[src/rtl/risc16b_core.sv]
// risc16b_core: 3-stage (IF/ID/EX) 16-bit RISC core with write-back, full forwarding and byte-writable data port
module risc16b_regfile (
  input  logic        clk,
  input  logic        rst,
  input  logic        we,
  input  logic [2:0]  wa,
  input  logic [15:0] wd,
  input  logic [2:0]  ra1,
  input  logic [2:0]  ra2,
  output logic [15:0] rd1,
  output logic [15:0] rd2
);
  logic [15:0] registers [0:7];
  always_ff @(posedge clk)
    if (rst) begin
      for (int i = 0; i < 8; i++) registers[i] <= '0;
    end else if (we) registers[wa] <= wd;
  assign rd1 = registers[ra1];
  assign rd2 = registers[ra2];
endmodule

module risc16b_core #(
  parameter logic [15:0] RESET_PC = 16'h0000
) (
  input  logic        clk,
  input  logic        rst,
  output logic [15:0] i_addr,
  output logic        i_oe,
  input  logic [15:0] i_din,
  output logic [15:0] d_addr,
  output logic        d_oe,
  input  logic [15:0] d_din,
  output logic [15:0] d_dout,
  output logic [1:0]  d_we
);
  logic [15:0] if_pc, if_ir, id_ir, id_pc, id_operand_reg1, id_operand_reg2, id_imm_reg, ex_ir, ex_result_reg;
  logic [15:0] rf1, rf2, rv1, rv2, a, b, res, if_pc_bta;
  logic        wb_we, if_pc_we, r_form, is_st, is_ld, is_sbu, is_lbu;

  function automatic logic writes(input logic [15:0] ir);
    return ir[15:11] == 5'b00000
      ? ir[4:0] inside {5'b00001, 5'b00010, 5'b00011, 5'b00100, 5'b00101, 5'b01000, 5'b01001,
                        5'b01100, 5'b01101, 5'b10000, 5'b10001, 5'b10101, 5'b10111}
      : ir[15:11] inside {5'b00001, 5'b00100, 5'b00101, 5'b00110, 5'b00111};
  endfunction

  assign wb_we = writes(ex_ir);

  risc16b_regfile reg_file_inst (
    .clk(clk), .rst(rst), .we(wb_we), .wa(ex_ir[10:8]), .wd(ex_result_reg),
    .ra1(if_ir[10:8]), .ra2(if_ir[7:5]), .rd1(rf1), .rd2(rf2)
  );

  // ID bypasses the write happening this cycle; EX forwards the previous EX result
  assign rv1 = wb_we && ex_ir[10:8] == if_ir[10:8] ? ex_result_reg : rf1;
  assign rv2 = wb_we && ex_ir[10:8] == if_ir[7:5] ? ex_result_reg : rf2;
  assign a = wb_we && ex_ir[10:8] == id_ir[10:8] ? ex_result_reg : id_operand_reg1;
  assign b = wb_we && ex_ir[10:8] == id_ir[7:5] ? ex_result_reg : id_operand_reg2;

  assign r_form = id_ir[15:11] == 5'b00000;
  assign is_st = r_form && id_ir[4:0] == 5'b10100;
  assign is_ld = r_form && id_ir[4:0] == 5'b10101;
  assign is_sbu = r_form && id_ir[4:0] == 5'b10110;
  assign is_lbu = r_form && id_ir[4:0] == 5'b10111;

  assign i_addr = if_pc;
  assign i_oe = ~rst;
  assign d_addr = is_st || is_ld ? {b[15:1], 1'b0} : is_sbu || is_lbu ? b : '0;
  assign d_oe = is_ld || is_lbu;
  assign d_we = rst ? 2'b00 : is_st ? 2'b11 : is_sbu ? (b[0] ? 2'b10 : 2'b01) : 2'b00;
  assign d_dout = is_st ? a : is_sbu ? {a[7:0], a[7:0]} : '0;
  assign if_pc_bta = id_pc + 16'd2 + (id_ir[15:11] == 5'b11000 ? {{5{id_ir[10]}}, id_ir[10:0]} : id_imm_reg);

  always_comb begin
    res = '0;
    if_pc_we = 1'b0;
    case (id_ir[15:11])
      5'b00000:
        case (id_ir[4:0])
          5'b00001: res = b;
          5'b00010: res = ~b;
          5'b00011: res = a ^ b;
          5'b00100: res = a + b;
          5'b00101: res = a - b;
          5'b01000: res = b << 8;
          5'b01001: res = b >> 8;
          5'b01100: res = b << 1;
          5'b01101: res = b >> 1;
          5'b10000: res = a & b;
          5'b10001: res = a | b;
          5'b10101: res = d_din;
          5'b10111: res = {8'h00, b[0] ? d_din[7:0] : d_din[15:8]};
          default: res = '0;
        endcase
      5'b00100: res = a + id_imm_reg;
      5'b00101: res = a & {8'h00, id_imm_reg[7:0]};
      5'b00110: res = a | {8'h00, id_imm_reg[7:0]};
      5'b00111: res = {8'h00, id_imm_reg[7:0]};
      5'b00001: res = {id_imm_reg[7:0], 8'h00};
      5'b10000: if_pc_we = |a;
      5'b10001: if_pc_we = ~|a;
      5'b10010: if_pc_we = a[15];
      5'b10011: if_pc_we = ~a[15];
      5'b11000: if_pc_we = 1'b1;
      default: res = '0;
    endcase
  end

  always_ff @(posedge clk) begin
    if (rst) begin
      if_pc <= RESET_PC;
      if_ir <= '0;
      id_ir <= '0;
      id_pc <= '0;
      id_operand_reg1 <= '0;
      id_operand_reg2 <= '0;
      id_imm_reg <= '0;
      ex_ir <= '0;
      ex_result_reg <= '0;
    end else begin
      if_pc <= if_pc_we ? if_pc_bta : if_pc + 16'd2;
      if_ir <= if_pc_we ? '0 : i_din;
      id_ir <= if_pc_we ? '0 : if_ir;
      id_pc <= if_pc - 16'd2;
      id_operand_reg1 <= rv1;
      id_operand_reg2 <= rv2;
      id_imm_reg <= {{8{if_ir[7]}}, if_ir[7:0]};
      ex_ir <= id_ir;
      ex_result_reg <= res;
    end
  end
endmodule

[config.mk]
export PLATFORM = asap7
export DESIGN_NAME = risc16b_core
export DESIGN_NICKNAME = d
export VERILOG_FILES = /design/src/rtl/risc16b_core.sv
export SDC_FILE = /design/constraint.sdc
export NUM_CORES = 1
export LEC_CHECK = 0
export ABC_CLOCK_PERIOD_IN_PS = 660
export BUFFER_PORTS_ARGS = -buffer_cell BUFx2_ASAP7_75t_R
export CORE_UTILIZATION = 50
export CORNER = TC
export CTS_CLUSTER_DIAMETER = 40
export CTS_CLUSTER_SIZE = 25
export DETAILED_ROUTE_END_ITERATION = 10
export PLACE_DENSITY = 0.71
export SYNTH_ARGS = -nofsm -noshare
export SYNTH_HDL_FRONTEND = slang
export SYNTH_SLANG_ARGS = --single-unit
[constraint.sdc]
# times in ps, capacitances in fF
create_clock -name clk -period 660 [get_ports clk]
set_input_delay 33 -clock clk [delete_from_list [all_inputs] [get_ports clk]]
set_output_delay 33 -clock clk [all_outputs]
set_load 1 [all_outputs]
==> impl_metrics.ini, run 1 <==
[outcome]
status = finished, final reports clean

[clock_network]
cts-root-buf = BUFx8
cts_tree = done
numCtsBuffers = 14
clkSinkCount = 261
cts_setup_buffers = 0
clk_path_buf_depth = 3
clkTransAtPathRegs_ps = 19
h-tree-depth = 1
insertion_delay_ps = 86

[pwr]
power_density_nw_per_um2 = 4989
swShare_pct = 35.20
p_switching_mw = 0.5026
ir_worst_vdd_v = 0.002633
pwr-share-clk_pct = 21.8
p_int_mw = 0.9248
pwr-share-comb_pct = 41.8
leakagePower_nw = 270.5
seqPwrFrac_pct = 36.5
power.total_mw = 1.428

[logic_synthesis]
synth_top_area_share_pct = 27.68
syn_inst = 2285
synth_nets = 2324
async_flop_share_pct = 0
synth_flop_cell = DFFHQNx1
yosys_warnings = 1
netlist_area_um2 = 275.0
synthMostInstantiatedCell = DFFHQNx1
synth_largest_area_cell = DFFHQNx1
netlist_top_cells_area = DFFHQNx1 (28%), OR3x1 (7.2%), OAI21x1 (6.4%)
seq_area_frac_synth_pct = 27.68
yosys-top-cells-count = DFFHQNx1 (261), OR3x1 (225), AO21x1 (190)
synth-seq-cells = 261
synth.distinct_cells = 51
syn_avg_cell_area_um2 = 0.1203

[routing]
wirelength_um = 7395
wl_per_cell_um = 2.978
detail_route.first_pass.iterations = 6
drc_errors = 0
vias_per_cell = 8.986
num_vias = 22311
drt_iter0_drc = 622
drtAntennaViolNets = 0

[sta]
setup_slack_ps = 17.26
final_hold_viol_count = 0
slew_viol_final = 0
tns_ps = 0
relSlewSlack_pct = 9.195
timing.fmax_ghz = 1.556
tightest_slew_ps = 290.6
layout_min_cycle_time_ps = 642.7
finClkSkew_ps = 8.951
setup_viol = 0
rsz0062_at_grt = false
min_period_over_period_pct = 97.38

[place]
gp_congestion = 0.6397
hpwl_um = 5140
pre_cts_ws_ps = 31.11
placed_cells = 2415
dpl_cell_area_um2 = 277.6
portBuffers = 85

[finish]
final_cells = 2483
final_area_um2 = 286.2
area_delta_synth_final_pct = 4.078
layout.nets = 2346
largest_register_ffs = 128
ff_latch_area_um2 = 76.17
nFillCells = 2719
largest-register = reg_file_inst.registers
diodes = 0
drive_gt1_share_pct = 32.93
multi_input_area_um2 = 177.9

[worst_hold_path]
hold_start = i_din[8]
min_path_type = in2reg
min_path_cells = 5

[floorplanning]
core_um2 = 542.9
initial_core_util_pct = 50.64
rows = 86
die-area_um2 = 647.7
io_pins = 86
die_y_um = 25.45
die_x_um = 25.45

[setup_path]
cpPeakStageDelay_ps = 65
required_ps = 730
end_kind = flop
slowest_stage = DFFHQNx1
path_depth = 14
crit_family = simple AND/OR/NAND/NOR gates
worstPathArrival_ps = 713
r2r_start = ex_ir[4]
r2r_cells = 14
crit_start = ex_ir[4]
crit_top_cell = BUFx3
crit_buf_inv = 3
crit_type = reg2reg
crit_path_start_kind = flop
crit_chain = XOR2x1 > AND2x2 > OA31x2 > NAND2x2 > BUFx3 > AOI21x1 > OR4x1 > OR5x1 > AO21x1 > XNOR2x2 > OA21x2 > BUFx3 > AND3x1 > BUFx2
worst-path-max-fanout = 22

[grt]
grt_overflow = 0
grt_max_degree = 88
track_usage_pct = 13.16
grt_pass1_vias = 19304
grt_pass1_wl_um = 10800

[job]
maxCapViolCount = 0
-- power by group through the flow --
stage	clock, mW	sequential [mW]	combinational [mW]
2_1_floorplan	0	0.529	0.511
3_3_place_gp	0	0.538	0.575
3_5_place_dp	0	0.538	0.580
4_1_cts	0.313	0.521	0.586
5_1_grt	0.325	0.521	0.612
6_report	0.311	0.521	0.596
-- cell usage in the layout (no fill, tap or decap), types with 3 or more instances in the layout --
cell type,instances
AND2x2,99
AND3x1,109
AND4x1,20
AND5x1,7
AO211x2,5
AO21x1,189
AO221x1,18
AO222x2,12
AO22x1,11
AO31x2,6
AO32x1,22
AOI211x1,6
AOI21x1,36
AOI22x1,11
BUFx16f,12
BUFx2,136
BUFx3,63
BUFx6f,3
BUFx8,3
DFFHQNx1,257
DFFHQNx2,4
FAx1,5
INVx1,141
MAJx2,19
NAND2x1,162
NAND2x2,3
NOR2x1,127
NOR3x1,6
OA211x2,149
OA21x2,90
OA222x2,3
OA31x2,10
OAI21x1,151
OAI22x1,5
OR2x2,28
OR3x1,225
OR4x1,30
OR5x1,7
XNOR2x2,78
XOR2x2,24
-- worst paths after layout --
| check | end | slack [ps] |
|---|---|---|
| setup / recovery | if_ir[9] | 17 |
| setup reg to reg | if_ir[9] | 17 |
| hold reg to reg | id_ir[15] | 46 |
| hold / removal | if_ir[8] | 13 |
-- kinds of logic after synthesis --
family                   count (synthesis)  share of synthesized area [%]
XOR/XNOR                               105                          6.141
AND/OR/NAND/NOR                        829                          27.12
adder cells (fa/ha/maj)                 24                          1.278
flip-flops                             261                          27.68
AO/OA/AOI/OAI                          729                          30.16
buffers and inverters                  337                          7.620
-- stage by stage --
step / util, % / hold WS (ps)
2_1_floorplan: - / 35.57
3_3_place_gp: 51.13 / 49.30
3_5_place_dp: 51.13 / 48.87
4_1_cts: 52.71 / 9.414
5_1_grt: 52.71 / 9.498
6_report: 52.71 / 13.02
-- timing repair --
item,CTS,global route
gates resized for setup,0,0
hold endpoints to repair,16,0
hold buffers,48,0
-- final cells by class --
| class | instances | area share [%] |
|---|---|---|
| Inverter | 144 | 2.221 |
| Clock inverter | 1 | 0.1325 |
| Timing Repair Buffer | 199 | 5.477 |
| Multi-Input combinational cell | 1687 | 62.17 |
| Clock buffer | 19 | 1.630 |
| Tap cell | 172 | 1.753 |
| Sequential cell | 261 | 26.62 |
-- worst min-delay path, cell delays in order --
cell and delay (ps):
BUFx2 15, BUFx2 17, BUFx2 17, AND3x1 14, BUFx2 17
-- per-layer routing --
metal / vias to the layer above / GRT usage [%] / routed length, um
M1: 8119 / - / -
M3: 1828 / 27.64 / 3672
M7: - / 0.1297 / 8
M4: 179 / 3.508 / 991
M2: 12179 / 30.22 / 2542
M6: 3 / 0 / 0
M5: 3 / 2.183 / 180
(Power assumes the default switching activity.)
==> run 2, diff against run 1 <==
MAX_ROUTING_LAYER = M5   (was not set)
==> run 2 against run 1 <==
  * Flip-flop and latch count did not move
  * Highest routed layer is now M5
  * First-iteration DRC count shrank 9.0%
  * Clock power about the same
  * Critical endpoint is now if_ir[5]
  * Final cell count unchanged
==> impl_metrics.ini, run 2 (synthesized netlist as in run 1, its figures left out) <==
[setup_path]
r2r_cells = 14
ff2ff_setup_slack_ps = 12
required_ps = 730
crit_path_start_kind = flop
crit_type = reg2reg
timing.rr.end = if_ir[5]
r2r_start = ex_ir[4]
worst-path-max-fanout = 22
worstPathArrival_ps = 717
end_kind = flop

[routing]
wirelength_um = 7378
wl_m4_um = 953
m2_length_um = 2570
num_vias = 22165
wl_per_cell_um = 2.971
wl_m3_um = 3695
drt_iter0_drc = 566
drc_errors = 0
vias_per_cell = 8.927
detail_route.first_pass.iterations = 6
drtAntennaViolNets = 0

[place]
hpwl_um = 5146
gp_congestion = 0.7133
dpl_cell_area_um2 = 277.6
portBuffers = 85
pre_cts_ws_ps = 29.47

[floorplanning]
io_pins = 86
rows = 86
core_um2 = 542.9
die_x_um = 25.45
die_y_um = 25.45
initial_core_util_pct = 50.64
die-area_um2 = 647.7

[grt]
grtUsagem2_pct = 30.43
grt_pass1_wl_um = 10800
grt_pass1_vias = 19237
grt_max_degree = 88
track_usage_pct = 17.15
grt_overflow = 0
top_usage_layer = M2
use_m3_pct = 28.03
use_m4_pct = 3.299

[finish]
diodes = 0
final_area_um2 = 286.2
largest-register = reg_file_inst.registers
layout.nets = 2346
area_delta_synth_final_pct = 4.078
largest_register_ffs = 128
nFillCells = 2753
drive_gt1_share_pct = 32.93
mostFrequentLayoutCells = DFFHQNx1 (257), OR3x1 (225), AO21x1 (189)
final_common_cell = DFFHQNx1

[sta]
rsz0062_at_grt = false
tns_ps = 0
relSlewSlack_pct = 22.07
tightest_slew_ps = 249.4
min_period_over_period_pct = 98.14
timing.fmax_ghz = 1.544
final_hold_viol_count = 0
setup_viol = 0
finClkSkew_ps = 9.624
slew_viol_final = 0
layout_min_cycle_time_ps = 647.7
setup_slack_ps = 12.31

[clock_network]
cts_resized = 0
h-tree-depth = 1
cts_tree = done
clkTransAtPathRegs_ps = 18
clk_path_buf_depth = 3
clkSinkCount = 261
cts-root-buf = BUFx8
insertion_delay_ps = 86
numCtsBuffers = 14

[job]
maxCapViolCount = 0

[outcome]
status = finished, final reports clean

[pwr]
ir_worst_vdd_v = 0.002395
leakagePower_nw = 270.5
power.total_mw = 1.427
power_density_nw_per_um2 = 4987

[worst_hold_path]
hold_start = i_din[9]
min_path_cells = 5
hold_path_end = if_ir[9]
min_path_type = in2reg
[run 2: cell counts in the layout (fill, tap and decap cells not counted)]
Identical to the previous run, type by type.
[run 2: area by class of cell]
class	instances	area [um2]	area share, %
Tap cell	172	5.016	1.753
Timing Repair Buffer	199	15.67	5.477
Sequential cell	261	76.17	26.62
Multi-Input combinational cell	1687	177.9	62.17
Inverter	144	6.357	2.221
Clock inverter	1	0.3791	0.1325
Clock buffer	19	4.666	1.630
[run 2: layer usage]
metal	up-vias	part of all wire, %
M5	0	2.2
M1	8118	-
M7	-	0
M4	178	13
M2	12086	35
M6	0	0
M3	1783	50
[run 2: power breakdown]
group	switching, mW	leakage (nW)	total, mW	internal, mW
Sequential	0.0244	57.9	0.520	0.496
Clock	0.161	7.42	0.310	0.149
Combinational	0.317	205	0.597	0.280
Total	0.503	271	1.43	0.924
[run 2: repair_timing]
| action | 4_1_cts | 5_1_grt |
|---|---|---|
| endpoints found under the hold margin | 16 | 0 |
| setup buffers | 0 | 0 |
| hold buffers | 48 | 0 |
[run 2: how the worst max path moves through the flow]
stage               from                end  slack (ps)  cells past startpoint
6_report        ex_ir[4]           if_ir[5]          12                     14
5_1_grt         ex_ir[4]           if_ir[5]           2                     14
2_1_floorplan   ex_ir[4]  ex_result_reg[14]           3                     20
3_3_place_gp   id_ir[14]         i_addr[15]          35                     19
4_1_cts        id_ir[14]         i_addr[15]          29                     19
3_5_place_dp   id_ir[14]         i_addr[15]          29                     19
[run 2: stage by stage]
stage	hold slack [ps]	utilization, %	std cells
global placement	49.33	51.13	2415
global route	9.476	52.71	2483
finish	12.83	52.71	2483
detailed placement	48.87	51.13	2415
CTS	10.98	52.71	2483
floorplan	35.57	-	2285
[run 2: worst max-delay path, stage by stage (launching register included)]
cell,delay (ps)
DFFHQNx1,65
XOR2x1,35
AND2x2,26
OA31x2,51
NAND2x2,52
BUFx3,47
AOI21x1,30
OR4x1,45
OR5x1,51
AO21x1,26
XNOR2x2,32
OA21x2,52
BUFx3,48
AND3x1,29
BUFx2,18
==> run 3, diff against run 2 <==
ABC_CLOCK_PERIOD_IN_PS = not set   (was 660)
SYNTH_HIERARCHICAL = 1   (was not set)
SYNTH_MINIMUM_KEEP_SIZE = 0   (was not set)
==> run 3 against run 2 <==
  * Fmax is 0.34% higher
  * Final cell count fell by 0.89%
  * Count of clock-buffer cells in the layout is 4 lower
  * First-iteration DRC count down 6.9%
  * Combinational power rose by 14%
  * Sequential power grew 4.0%
  * Critical path type unchanged
==> impl_metrics.ini, run 3 <==
[outcome]
status = finished, final reports clean

[floorplanning]
io_pins = 86
die-area_um2 = 644.5
core_um2 = 541.7
initial_core_util_pct = 50.49
rows = 86
die_x_um = 25.39
die_y_um = 25.39

[grt]
grt_max_degree = 117
grt_pass1_wl_um = 9978
grt_overflow = 0
grt_pass1_vias = 18272
track_usage_pct = 15.61

[sta]
min_period_over_period_pct = 97.81
slew_viol_final = 0
timing.fmax_ghz = 1.549
final_hold_viol_count = 0
rsz0062_at_grt = false
relSlewSlack_pct = 20.45
tightest_slew_ps = 254.6
setup_slack_ps = 14.48
tns_ps = 0
layout_min_cycle_time_ps = 645.5
setup_viol = 0
finClkSkew_ps = 9.242

[setup_path]
worst-path-max-fanout = 10
end_kind = flop
timing.rr.end = ex_result_reg[14]
r2r_cells = 16
r2r_start = ex_ir[9]
crit_type = reg2reg
crit_path_start_kind = flop
ff2ff_setup_slack_ps = 14
worstPathArrival_ps = 721
required_ps = 735

[worst_hold_path]
min_path_cells = 3
hold_path_end = id_pc[5]
min_path_type = in2reg
hold_start = rst

[clock_network]
clk_path_buf_depth = 3
cts_tree = done
h-tree-depth = 1
numCtsBuffers = 14
clkSinkCount = 261
clkTransAtPathRegs_ps = 18
cts_setup_buffers = 0
hold_buffers = 49
cts-root-buf = BUFx8
cts_resized = 0
insertion_delay_ps = 85

[routing]
drc_errors = 0
vias_per_cell = 8.505
wirelength_um = 6674
num_vias = 20930
drt_iter0_drc = 527
drtAntennaViolNets = 0
detail_route.first_pass.iterations = 4
wl_per_cell_um = 2.712

[logic_synthesis]
syn_inst = 2247
synth.distinct_cells = 48
netlist_area_um2 = 273.5
synth_nets = 2288
synth-seq-cells = 261
synth_largest_area_cell = DFFHQNx1
yosys_warnings = 33
synth_flop_cell = DFFHQNx1
yosys-top-cells-count = DFFHQNx1 (261), NAND2x1 (210), OA21x2 (209)
async_flop_share_pct = 0
seq_area_frac_synth_pct = 27.83
netlist_top_cells_area = DFFHQNx1 (28%), OA21x2 (7.8%), NAND2x1 (6.7%)
synthMostInstantiatedCell = DFFHQNx1
synth_top_area_share_pct = 27.83
syn_avg_cell_area_um2 = 0.1217

[place]
hpwl_um = 4840
portBuffers = 85
pre_cts_ws_ps = 25.92
gp_congestion = 0.6996
dpl_cell_area_um2 = 275.1

[finish]
nFillCells = 2730
ff_latch_area_um2 = 76.11
final_common_cell = DFFHQNx1
drive_gt1_share_pct = 37.61
largest-register = reg_file_inst/registers
multi_input_area_um2 = 173.9
fin_util_pct = 52.32
layout.nets = 2330
area_delta_synth_final_pct = 3.636
mostFrequentLayoutCells = DFFHQNx1 (261), NAND2x1 (210), OA21x2 (209)
diodes = 0
largest_register_ffs = 128
final_area_um2 = 283.4

[pwr]
leakagePower_nw = 278.9
ir_worst_vdd_v = 0.001945
power_density_nw_per_um2 = 5374
power.total_mw = 1.523

[job]
maxCapViolCount = 0
==> run 3: area by class of cell <==
cell class,instances,share of cell area [%]
well taps,172,1.770
multi-input cells,1630,61.37
repair buffers,187,5.273
inverters,195,3.061
clock inverters,1,0.1338
clock buffers,15,1.543
flip-flops and latches,261,26.85
==> run 3: how the worst max path moves through the flow <==
stage	from	to	slack (ps)	cells past startpoint
5_1_grt	ex_ir[9]	ex_result_reg[14]	3	16
4_1_cts	ex_ir[9]	ex_result_reg[14]	23	16
6_report	ex_ir[9]	ex_result_reg[14]	14	16
2_1_floorplan	ex_ir[10]	ex_result_reg[8]	3	21
3_5_place_dp	ex_ir[9]	ex_result_reg[14]	26	16
3_3_place_gp	id_ir[15]	i_addr[13]	35	19
==> run 3: layer usage <==
layer | up-vias | share of wire [%] | wire (um) | track usage (%)
M1 | 7939 | - | - | -
M5 | 0 | 2.7 | 182 | 2.089
M4 | 149 | 11 | 705 | 2.347
M6 | 0 | 0 | 0 | -
M2 | 11394 | 37 | 2476 | 28.17
M7 | - | 0 | 0 | -
M3 | 1448 | 50 | 3309 | 25.32
==> run 3: worst max-delay path, cell delays in order (launching register included) <==
cell and delay, ps:
DFFHQNx1 74, XNOR2x2 44, AND3x1 20, NAND2x1 46, OR3x1 39, NAND2x1 24, INVx1 39, FAx1 53
MAJx2 46, MAJx2 31, OA211x2 37, OR4x1 40, AOI221x1 22, AO32x1 31, XNOR2x2 35, AO221x1 33
AND2x4 19
==> run 3: report_power, final <==
| group | switching, mW | internal (mW) |
|---|---|---|
| Sequential | 0.0294 | 0.512 |
| Clock | 0.157 | 0.143 |
| Combinational | 0.351 | 0.331 |
| Total | 0.537 | 0.986 |
==> run 3: kinds of logic (layout without fill, tap and decap cells) <==
family                   count (synthesis)  after routing  synth area share (%)
XOR/XNOR                               107            107                 6.323
AND/OR/NAND/NOR                        716            716                 23.79
adder cells (fa/ha/maj)                 29             29                 1.578
flip-flops                             261            261                 27.83
buffers and inverters                  356            398                 8.573
AO/OA/AOI/OAI                          778            778                 31.90
==> run 3: through the flow <==
stage | cells | hold slack [ps]
finish | 2461 | 10.78
global route | 2461 | 11.43
CTS | 2461 | 9.265
detailed placement | 2396 | 50.51
global placement | 2396 | 50.52
floorplan | 2247 | 35.57
